[src/rtl/display_scheduler.sv]
// Arbitrates the 4-digit 7-segment display between clock, alarm and countdown sources,
// with fixed priority, a minimum dwell before preemption, per-source blink and the scan tick.
module display_scheduler #(
  parameter int SCAN_DIV  = 100000,
  parameter int MIN_HOLD  = 1000,
  parameter int BLINK_DIV = 500
) (
  input  logic        clk,
  input  logic        rst_n,
  input  logic [2:0]  req,
  input  logic [15:0] dat0,
  input  logic [15:0] dat1,
  input  logic [15:0] dat2,
  input  logic [2:0]  blink,
  output logic [15:0] big_bin,
  output logic [3:0]  an_mask,
  output logic        scan_tick,
  output logic [2:0]  grant
);

  localparam int PW = (SCAN_DIV > 1) ? $clog2(SCAN_DIV) : 1;
  localparam int HW = $clog2(MIN_HOLD + 1);
  localparam int BW = (BLINK_DIV > 1) ? $clog2(BLINK_DIV) : 1;

  localparam logic [PW-1:0] PRE_LAST   = PW'(SCAN_DIV - 1);
  localparam logic [HW-1:0] HOLD_MAX   = HW'(MIN_HOLD);
  localparam logic [BW-1:0] BLINK_LAST = BW'(BLINK_DIV - 1);

  typedef enum logic {ST_IDLE, ST_OWN} state_t;

  state_t         r_state;
  logic [2:0]     r_grant;
  logic [PW-1:0]  r_pre;
  logic           r_scan_tick;
  logic [HW-1:0]  r_hold;
  logic [BW-1:0]  r_bcnt;
  logic           r_phase;
  logic [15:0]    r_big_bin;
  logic [3:0]     r_an_mask;

  logic [2:0]     w_winner;
  logic           w_owner_req;
  logic           w_higher;
  logic           w_hold_done;
  logic [15:0]    w_dat_sel;
  logic           w_blank;

  function automatic logic [2:0] f_winner(input logic [2:0] r);
    if (r[2])      return 3'b100;
    else if (r[1]) return 3'b010;
    else if (r[0]) return 3'b001;
    else           return 3'b000;
  endfunction

  // One-hot grant with bit 2 highest, so a numerically larger winner is higher priority.
  assign w_winner    = f_winner(req);
  assign w_owner_req = |(req & r_grant);
  assign w_higher    = (w_winner > r_grant);
  assign w_hold_done = (r_hold >= HOLD_MAX);

  always_ff @(posedge clk or negedge rst_n) begin
    if (!rst_n) begin
      r_pre       <= '0;
      r_scan_tick <= 1'b0;
    end else begin
      r_scan_tick <= (r_pre == PRE_LAST);
      if (r_pre == PRE_LAST) r_pre <= '0;
      else                   r_pre <= r_pre + 1'b1;
    end
  end

  always_ff @(posedge clk or negedge rst_n) begin
    if (!rst_n) begin
      r_state <= ST_IDLE;
      r_grant <= 3'b000;
      r_hold  <= '0;
      r_bcnt  <= '0;
      r_phase <= 1'b0;
    end else begin
      case (r_state)
        ST_IDLE: begin
          if (req != 3'b000) begin
            r_state <= ST_OWN;
            r_grant <= w_winner;
            r_hold  <= '0;
            r_bcnt  <= '0;
            r_phase <= 1'b0;
          end
        end
        ST_OWN: begin
          if (!w_owner_req) begin
            // Owner released: hand over at once (no dwell check) or fall idle.
            r_state <= (req != 3'b000) ? ST_OWN : ST_IDLE;
            r_grant <= w_winner;
            r_hold  <= '0;
            r_bcnt  <= '0;
            r_phase <= 1'b0;
          end else if (w_higher && w_hold_done) begin
            r_grant <= w_winner;
            r_hold  <= '0;
            r_bcnt  <= '0;
            r_phase <= 1'b0;
          end else if (r_scan_tick) begin
            if (!w_hold_done) r_hold <= r_hold + 1'b1;
            if (r_bcnt == BLINK_LAST) begin
              r_bcnt  <= '0;
              r_phase <= ~r_phase;
            end else begin
              r_bcnt <= r_bcnt + 1'b1;
            end
          end
        end
        default: begin
          r_state <= ST_IDLE;
          r_grant <= 3'b000;
        end
      endcase
    end
  end

  always_comb begin
    w_dat_sel = 16'h0000;
    case (r_grant)
      3'b001:  w_dat_sel = dat0;
      3'b010:  w_dat_sel = dat1;
      3'b100:  w_dat_sel = dat2;
      default: w_dat_sel = 16'h0000;
    endcase
  end

  assign w_blank = (r_state == ST_IDLE) || ((|(blink & r_grant)) && r_phase);

  // Datapath resamples live data and blink every clk: one clk behind the grant.
  always_ff @(posedge clk or negedge rst_n) begin
    if (!rst_n) begin
      r_big_bin <= 16'h0000;
      r_an_mask <= 4'hF;
    end else begin
      r_big_bin <= w_dat_sel;
      r_an_mask <= w_blank ? 4'hF : 4'h0;
    end
  end

  assign big_bin   = r_big_bin;
  assign an_mask   = r_an_mask;
  assign scan_tick = r_scan_tick;
  assign grant     = r_grant;

endmodule

[config.mk]
export PLATFORM = asap7
export DESIGN_NAME = display_scheduler
export DESIGN_NICKNAME = d
export VERILOG_FILES = /design/src/rtl/display_scheduler.sv
export SDC_FILE = /design/constraint.sdc
export NUM_CORES = 1
export LEC_CHECK = 0
export ABC_AREA = 1
export BUFFER_PORTS_ARGS = -buffer_cell BUFx2_ASAP7_75t_R
export CAP_MARGIN = 20
export CORE_ASPECT_RATIO = 1.1
export CORE_MARGIN = 3
export CORE_UTILIZATION = 30
export CORNER = TC
export DETAILED_ROUTE_END_ITERATION = 6
export GPL_TIMING_DRIVEN = 0
export PLACE_DENSITY = 0.47
export SLEW_MARGIN = 20
export SYNTH_ARGS = -nofsm -noshare
export SYNTH_HDL_FRONTEND = slang
export SYNTH_SLANG_ARGS = --single-unit
[constraint.sdc]
# times in ps, capacitances in fF
create_clock -name clk -period 710 [get_ports clk]
set_input_delay 142 -clock clk [delete_from_list [all_inputs] [get_ports clk]]
set_output_delay 142 -clock clk [all_outputs]
set_load 2 [all_outputs]
==> results by group, run 1 <==
Route
  – Vias post-DR: between 3000 and 4000
  – WL final: 1130 um
  – DRC violations left: 0
  – Via/cell ratio: 5.57
  – Wire per inst: around 1.8 um
  – Drt pass-1 iters: 3
  – Post-route ant nets: 0
  – Drt first-iter violations: between 60 and 70

Cells and area
  – Multi-input gate area: 24.8 um2
  – Sequential cell area: approximately 22 um2
  – Highest-count cells in the layout ignoring fill and taps: BUFx2 (83), INVx1 (63), DFFASRHQNx1 (59), TIEHIx1 (59), NAND2x1 (42)
  – Antenna cells: 0
  – P&R area growth vs syn: 25.8%
  – Leading cell type in the layout, fill and taps excluded: BUFx2
  – Fillcell total: 839
  – Layout cell share with drive strength beyond 1: 0.301
  – Nets@finish: 566

Floorplanning
  – Die Area: 365 um2
  – Core Box Area: 164 um2
  – Ports: 80
  – Row cnt: 49
  – Die Y: 19.7 um
  – Die width: 18.5 um
  – Starting Density: 0.313

Synthesis
  – Netlist Area Pre-Place: 51.5 um2
  – Seq/Total Area, Yosys: 0.434
  – FF+latch count, synth: about 60
  – Mapped Cells: 362
  – Mapped Avg Cell Area: 0.142 um2
  – Distinct cells, synth: 32
  – Synth warn: 1

Critical path
  – Worst Path Arrival: 210 ps
  – CP endpoint kind: primary output
  – CP peak stage delay: 85 ps
  – Startpoint types: flip-flop
  – CP max FO: 6
  – Worst Path Required: 568 ps
  – Worst Path Class, Setup: reg -> out
  – Worst path slowest cell: DFFASRHQNx1
  – Worst path bufs/invs: 2
  – CP Cell Sequence: INVx1, BUFx2
  – Cell family with most CP delay: flip-flops
  – R2r setup slk: about 370 ps

Global route
  – Vias in the first global route: 3371
  – First-pass GRT wire length: approximately 1800 um
  – Gr usage total: 0.0392
  – Largest net degree at the start of global routing: 23
  – Grt total ovfl: 0

STA
  – Fmax: 2.84 GHz
  – Setup-failing EPs final: 0
  – RSZ-0062 raised after global routing: false
  – Fin. max-slew vios: 0
  – Final Cycle Share: 0.495
  – Crit path time final: 352 ps
  – Final worst slack: 358 ps
  – Fin. Hold Viols: 0
  – Worst-Margin Slew: ~110 ps
  – Setup TNS: 0 ps
  – Final Skew: 4.69 ps
  – Relative slew slack: 0.652

Hold path
  – Worst Hold Class: reg -> reg

Clock tree
  – Clock Pin Slew Worst Setup and Hold Paths: ~25 ps
  – CTS Buf Count: 9
  – Post_cts resized: 0
  – CTS root buf: BUFx4
  – Total setup buffers inserted after CTS: 0
  – Clock latency on the worst-skew pair: 64 ps
  – Clock tree buffer depth: 2
  – Clk sink count: 59
  – Cts hold-fix bufs: 0
  – Htree depth: 3
  – CTS tree: built

Pwr
  – Clock Power Share: 0.318
  – Sw Ratio: 0.400
  – Net switching power: 0.0954 mW
  – Pleak: 45.6 nW
  – Worst VDD drop: 0.819 mV
  – Power per Cell Area: about 3700 mW/mm2
  – Power Internal: 0.143 mW
  – Combinational power share: 0.346
  – Power Total: 0.238 mW
  – Sequential share of power: 0.336

Run status
  – Run status: finished, final reports clean

Place
  – Post-DP HPWL: 945 um
  – PortBufs: 77
  – Setup WS pre-CTS: 301 ps
  – GP Congestion: 0.532

Job
  – Max_cap viols: 0
metal layers:
metal | GRT usage | vias to the layer above | routed length [um]
M4 | 0.0563 | 17 | 286
M1 | - | 1394 | -
M2 | 0.0720 | 1860 | 407
M7 | 0 | - | 0
M6 | 0 | 0 | 0
M5 | 0.0105 | 0 | 16
M3 | 0.0590 | 143 | 419
per-stage QoR:
| step | cells | hold slack, ps | util | cell area, um2 |
|---|---|---|---|---|
| floorplan | 420 | 51.0 | - | 54.0 |
| global placement | 595 | 52.2 | 0.380 | 62.5 |
| detailed placement | 597 | 52.9 | 0.384 | 63.1 |
| CTS | 613 | 54.4 | 0.394 | 64.8 |
| global route | 613 | 55.9 | 0.394 | 64.8 |
| finish | 613 | 54.2 | 0.394 | 64.8 |
cell usage after synthesis (all sizes together):
library cell / instances / area share
INV: 67 / 0.059
OAI22: 2 / 0.0057
OR3: 3 / 0.0051
XOR2: 22 / 0.069
AND2: 5 / 0.0096
NAND2: 47 / 0.086
AND5: 3 / 0.0068
BUF: 12 / 0.024
NOR2: 32 / 0.061
OA21: 3 / 0.0059
AO21: 23 / 0.039
DFFASRHQN: 59 / 0.43
NOR3: 2 / 0.0062
NAND3: 5 / 0.016
TIEHI: 1 / 0.00085
OR2: 1 / 0.0017
OAI21: 27 / 0.061
AO221: 1 / 0.0028
OR4: 3 / 0.0059
AND4: 5 / 0.0099
XNOR2: 2 / 0.0062
AOI21: 13 / 0.029
AO22: 16 / 0.041
AND3: 8 / 0.014
flip-flops by register name, indices dropped and copies added, names as in the netlist:
register,flops
r_phase,1
an_mask,1
r_hold,10
r_bcnt,9
grant,3
scan_tick,1
r_state,1
big_bin,16
r_pre,17
cells by family after synthesis:
kind of cell / Yosys count / share of synthesized area
xor gates and xnor gates: 24 / 0.0748
other: 1 / 0.000850
AOI/OAI and AO/OA: 85 / 0.185
buffers and inverters: 79 / 0.0838
DFF: 59 / 0.434
and+or+nand+nor: 114 / 0.221
worst paths after layout:
check / from / to / cells past startpoint
max in group asynchronous: rst_n / an_mask[2] / 2
min reg2reg: r_pre[0] / r_pre[0] / 0
max reg2reg: r_hold[4] / r_bcnt[4] / 10
min: r_pre[0] / r_pre[0] / 0
min in group asynchronous: rst_n / r_hold[5] / 1
max: grant[0] / grant[0] / 2
power groups by stage:
stage               Combinational [mW]  Clock [mW]  Sequential (mW)
floorplan                       0.0592           0           0.0819
global placement                0.0828           0           0.0824
detailed placement              0.0838           0           0.0824
CTS                             0.0841      0.0784           0.0803
global route                    0.0880      0.0814           0.0808
finish                          0.0824      0.0758           0.0802
area by class of cell:
class / instances / share of cell area
multi-input combinational: 223 / 0.382
sequential: 59 / 0.345
timing repair buffer: 79 / 0.0957
inverter: 67 / 0.0473
tap: 98 / 0.0441
tie: 59 / 0.0398
buffer: 12 / 0.0194
clock buffer: 10 / 0.0169
clock inverter: 6 / 0.00923
Note: power is estimated with default switching activity, not from simulation.
==> run 2: changes to the inputs <==
- ABC_AREA: 1 -> 0
- PLACE_DENSITY: 0.47 -> 0.5
- clock period: 710 -> 310 ps (I/O delays scaled with it)
==> results by group, run 2 <==
STA
  – Crit path time final: just over 300 ps
  – Fmax: 3.29 GHz
  – Final worst slack: 6.26 ps (-352 ps)
  – Final Cycle Share: 0.980
  – Fin. Hold Viols: 0 (unchanged)
  – WHS: 10.1 ps (-44.1 ps)
  – Setup-failing EPs final: 0 (unchanged)
  – RSZ-0062 raised after global routing: false
  – Final Skew: 4.01 ps (-0.679 ps)
  – Setup TNS: 0 ps (unchanged)
  – Relative slew slack: 0.664 (+0.0118)
  – Worst-Margin Slew: 108 ps (-3.79 ps)
  – Fin. max-slew vios: 0 (unchanged)

Cells and area
  – Design area: 60.3 um2 (-7.0%)
  – Highest-count cells in the layout ignoring fill and taps: BUFx2 (90), DFFASRHQNx1 (59), TIEHIx1 (59), INVx1 (55), AO22x1 (34)
  – Biggest register: r_pre
  – Largest register FFs: 17 (unchanged)
  – Antenna cells: 0 (unchanged)
  – Layout cell share with drive strength beyond 1: 0.351 (+0.0499)
  – Nets@finish: 527 (-6.9%)
  – Leading cell type in the layout, fill and taps excluded: BUFx2
  – P&R area growth vs syn: 31.9%

Synthesis
  – Asr flop ratio synth: 1.00 (unchanged)
  – Dominant cell type by area after synthesis: DFFASRHQNx1
  – Top cells by area, synth: DFFASRHQNx1 (49%), AO22x1 (9.8%), INVx1 (5.4%), NOR2x1 (3.3%), AO221x1 (3.2%)
  – Area share of the largest cell type after synthesis: 0.489 (+0.0550)
  – Seq/Total Area, Yosys: 0.489 (+0.0550)
  – Mapped Avg Cell Area: 0.148 um2 (+4.3%)
  – FF+latch count, synth: 59 (unchanged)
  – Synth warn: 1 (unchanged)
  – Distinct cells, synth: 31 (-3.1%)
  – Ys flop type: DFFASRHQNx1
  – Mapped Cells: 308 (-15%)
  – Netlist Area Pre-Place: 45.7 um2 (-11%)
  – Post-synth top cells: DFFASRHQNx1 (59), INVx1 (56), AO22x1 (34), NOR2x1 (17), AND2x2 (15)
  – Most frequent cell after synthesis: DFFASRHQNx1

Pwr
  – Pleak: 42.5 nW (-6.7%)
  – Power per Cell Area: 7920 mW/mm2 (+120%)
  – Worst VDD drop: 1.82 mV (+120%)

Critical path
  – Worst Path Required: 367 ps (-201 ps)
  – Worst Path Class, Setup: reg -> reg
  – CP endpoint kind: flip-flop
  – Worst Path Arrival: 361 ps (+151 ps)
  – CP max FO: 6 (unchanged)
  – Startpoint types: flip-flop

Floorplanning
  – Row cnt: 47 (-4.1%)
  – Starting Density: 0.307 (-0.00602)
  – Die Area: 337 um2 (-7.8%)
  – Die Y: 18.9 um (-4.0%)
  – Core Box Area: 149 um2 (-9.5%)
  – Die width: 17.8 um (-3.9%)
  – Ports: 80 (unchanged)

Global route
  – Grt total ovfl: 0 (unchanged)
  – Vias in the first global route: 3338 (-0.98%)
  – Largest net degree at the start of global routing: 24 (+4.3%)
  – First-pass GRT wire length: 1820 um (+1.5%)
  – Gr usage total: 0.0426 (+0.00332)

Place
  – Setup WS pre-CTS: -16.4 ps (-318 ps)
  – Post-DP HPWL: 923 um (-2.4%)
  – GP Congestion: 0.545 (+2.4%)
  – PortBufs: 79 (+2.6%)
  – Area post-placement: 57.3 um2 (-9.2%)

Clock tree
  – Clock latency on the worst-skew pair: 63 ps (about the same)
  – Clock tree buffer depth: 2 (unchanged)
  – Clk sink count: 59 (unchanged)
  – CTS root buf: BUFx4
  – CTS Buf Count: 9 (unchanged)
  – Cts hold-fix bufs: 0 (unchanged)
  – Clock Pin Slew Worst Setup and Hold Paths: 23 ps (-2 ps)
  – Htree depth: 3 (unchanged)
  – CTS tree: built

Route
  – Vias post-DR: 3471 (+1.7%)
  – Post-route ant nets: 0 (unchanged)
  – DRC violations left: 0 (unchanged)
  – Drt first-iter violations: 93 (+35%)
  – WL final: 1170 um (+3.9%)
  – Wire per inst: 2.06 um (+12%)
  – Via/cell ratio: 6.09 (+9.3%)
  – Drt pass-1 iters: 4 (+1)

Run status
  – Run status: finished, final reports clean

Hold path
  – Worst Hold Class: in -> async

Job
  – Max_cap viols: 0 (unchanged)
## run 2: changes by cell type after synthesis, moves of 7 or more
cell     before  now
OR4x1         3   10
BUFx2         6   13
AND2x2        4   15
AO221x1       1   10
NOR2x1       26   17
XOR2x2       22    4
NAND2x1      42    4
OAI21x1      27   10
AO21x1       23   13
INVx1        63   56
AO22x1       16   34
AOI21x1      13    3
## run 2: critical path: stages, from the launching register on
cell and delay [ps]:
DFFASRHQNx1 64, OR5x1 50, BUFx3 26, OR5x1 52, OR3x2 44, OA211x2 36, AO21x2 25
## run 2: cell type report
cell class	instances	area, um2
Tie cell	59	2.58
Buffer	15	1.18
Fill cell	756	88.4
Multi-Input combinational cell	177	19.8
Sequential cell	59	22.4
Clock inverter	5	0.423
Clock buffer	11	1.30
Timing Repair Buffer	94	7.42
Inverter	56	2.46
Tap cell	94	2.74
## run 2: through the flow
stage / utilization / total power [mW] / instances
2_1_floorplan: - / 0.256 / 366
3_3_place_gp: 0.382 / 0.306 / 539
3_5_place_dp: 0.385 / 0.308 / 541
4_1_cts: 0.403 / 0.484 / 567
5_1_grt: 0.405 / 0.502 / 570
6_report: 0.405 / 0.477 / 570
## run 2: report_power, final
part	switching (mW)	internal, mW
Sequential	0.00519	0.168
Clock	0.0900	0.0836
Combinational	0.0713	0.0596
## run 2: cell families after synthesis
kind of cell,synth area share
flip-flops,0.489
other,0.000957
AO/OA/AOI/OAI,0.230
AND/OR/NAND/NOR,0.176
XOR/XNOR,0.0246
buffers and inverters,0.0782
## run 2: path summary, 6_finish.rpt
kind,endpoint,from,slack (ps),depth (start not counted)
max,r_pre[16],r_pre[4],6,6
min,r_pre[14],rst_n,10,1
max reg2reg,r_pre[16],r_pre[4],6,6
min reg2reg,r_hold[9],r_hold[9],56,1
max in group asynchronous,an_mask[2],rst_n,215,2
min in group clk,big_bin[14],dat1[14],18,2
## run 2: per-layer routing
layer / global-route usage / up-vias / wire [um]
M7: 0 / - / 0
M6: 0 / 0 / 0
M5: 0.0304 / 0 / 107
M4: 0.0166 / 50 / 93
M3: 0.0721 / 167 / 485
M2: 0.0920 / 1900 / 487
M1: - / 1354 / -
## run 2: timing repair
action / CTS / global route
setup buffers: 10 / 3
endpoints found under the setup margin: 11 / 12
pin swaps: 1 / 2
resized for setup: 2 / 4
==> run 3: changes to the inputs <==
- CORE_MARGIN: 3 -> 2.5
- CTS_BUF_LIST: unset -> BUFx8_ASAP7_75t_R
==> results by group, run 3 (same netlist as run 2, synthesis figures left out) <==
Run status
  – Run status: finished, final reports clean

Cells and area
  – Largest register FFs: 17 (unchanged)
  – Highest-count cells in the layout ignoring fill and taps: BUFx2 (90), DFFASRHQNx1 (59), TIEHIx1 (59), INVx1 (55), AO22x1 (34)
  – Design area: 60.4 um2 (+0.22%)
  – Antenna cells: 0 (unchanged)
  – Leading cell type in the layout, fill and taps excluded: BUFx2
  – Nets@finish: 523 (-0.76%)
  – P&R area growth vs syn: 32.2%
  – Layout cell share with drive strength beyond 1: 0.345 (-0.00550)
  – Biggest register: r_pre

Clock tree
  – CTS Buf Count: 9 (unchanged)
  – Clock Pin Slew Worst Setup and Hold Paths: 17 ps (-5 ps)
  – Htree depth: 3 (unchanged)
  – Clock latency on the worst-skew pair: 54 ps (-9 ps)
  – CTS tree: built
  – Clk sink count: 59 (unchanged)
  – CTS root buf: BUFx8
  – Cts hold-fix bufs: 0 (unchanged)
  – Clock tree buffer depth: 2 (unchanged)

Floorplanning
  – Core Box Area: 149 um2 (unchanged)
  – Die Y: 17.9 um (-5.3%)
  – Die width: 16.8 um (-5.6%)
  – Starting Density: 0.307 (unchanged)
  – Ports: 80 (unchanged)
  – Die Area: 301 um2 (-11%)
  – Row cnt: 47 (unchanged)

Route
  – Vias post-DR: 3477 (+0.17%)
  – Post-route ant nets: 0 (unchanged)
  – Via/cell ratio: 6.14 (+0.88%)
  – Drt first-iter violations: 118 (+27%)
  – Wire per inst: 2.01 um (-2.2%)
  – WL final: 1140 um (-2.9%)
  – Drt pass-1 iters: 3 (-1)
  – DRC violations left: 0 (unchanged)

Critical path
  – CP endpoint kind: flip-flop
  – CP max FO: 6 (unchanged)
  – Startpoint types: flip-flop
  – Worst Path Required: 348 ps (-20 ps)
  – R2r setup slk: 5 ps (about the same)
  – Critical Path Start: r_pre[4]
  – Worst Path Arrival: 342 ps (-19 ps)
  – Worst Path Class, Setup: reg -> reg
  – RR Startpoint: r_pre[4]

STA
  – Setup-failing EPs final: 0 (unchanged)
  – Relative slew slack: 0.691 (+0.0272)
  – Final Skew: 4.06 ps (+0.0489 ps)
  – Worst-Margin Slew: 98.8 ps (-8.70 ps)
  – Crit path time final: 305 ps (+0.931 ps)
  – Final worst slack: 5.33 ps (-0.931 ps)
  – Fin. max-slew vios: 0 (unchanged)
  – Fin. Hold Viols: 0 (unchanged)
  – Fmax: 3.28 GHz (-0.31%)
  – Final Cycle Share: 0.983 (+0.00300)

Pwr
  – Pleak: 42.5 nW (about the same)
  – Power per Cell Area: 8560 mW/mm2 (+8.1%)
  – Worst VDD drop: 3.41 mV (+87%)

Place
  – Area post-placement: 57.3 um2 (unchanged)
  – PortBufs: 79 (unchanged)
  – Post-DP HPWL: 874 um (-5.3%)
  – Setup WS pre-CTS: -15.1 ps (+1.25 ps)
  – GP Congestion: 0.549 (+0.81%)

Hold path
  – Worst Hold Class: in -> async

Global route
  – Grt total ovfl: 0 (unchanged)
  – Largest net degree at the start of global routing: 23 (-4.2%)
  – First-pass GRT wire length: 1750 um (-3.8%)
  – Gr usage total: 0.0460 (+0.00342)
  – Vias in the first global route: 3323 (-0.45%)

Job
  – Max_cap viols: 0 (unchanged)
## run 3: worst paths after layout
| kind | endpoint | depth (start not counted) |
|---|---|---|
| hold / removal | r_pre[14] | 1 |
| min in group clk | big_bin[14] | 2 |
| setup reg to reg | r_pre[11] | 6 |
| setup / recovery | r_pre[11] | 6 |
| hold reg to reg | r_hold[9] | 1 |
| max in group asynchronous | an_mask[2] | 2 |
## run 3: per-stage QoR
step	util	power [mW]	instances	hold WS [ps]	setup TNS, ps
finish	0.406	0.517	566	18.0	0
global route	0.406	0.540	566	17.7	-0.0297
CTS	0.405	0.524	564	19.8	0
detailed placement	0.385	0.307	541	57.4	-54.8
global placement	0.382	0.305	539	57.1	-55.3
floorplan	-	0.256	366	35.3	-5.20
## run 3: layer usage
metal  global-route usage  vias to the layer above  wire (um)
M3                 0.0794                      165        484
M5                 0.0284                        0         94
M4                 0.0170                       49         91
M7                      0                        -          0
M6                      0                        0          0
M2                  0.103                     1917        469
M1                      -                     1346          -
## run 3: cell type report
| type | count | area (um2) |
|---|---|---|
| repair buffers | 90 | 7.07 |
| fillers | 781 | 88.3 |
| clock inverters | 6 | 0.481 |
| well taps | 94 | 2.74 |
| tie cells | 59 | 2.58 |
| clock buffers | 10 | 1.75 |
| flip-flops and latches | 59 | 22.4 |
| plain buffers | 15 | 1.15 |
| multi-input cells | 177 | 19.8 |
| inverters | 56 | 2.46 |
## run 3: power breakdown
group          switching, mW  leakage [nW]  internal (mW)
Clock                 0.0967          2.92          0.117
Sequential           0.00560          8.97          0.169
Combinational         0.0701          30.6         0.0587
Total                  0.172          42.5          0.344
## run 3: repair_timing
| action | 4_1_cts | 5_1_grt |
|---|---|---|
| endpoints found under the setup margin | 10 | 10 |
| setup buffers | 7 | 2 |
| pin swaps | 3 | 1 |
| resized for setup | 2 | 3 |
## run 3: worst max-delay path, cell delays in order (launching register included)
cell         delay [ps]
DFFASRHQNx1          63
OR5x1                49
BUFx3                25
OR3x2                46
OR4x1                45
OR2x2                29
XNOR2x2              28
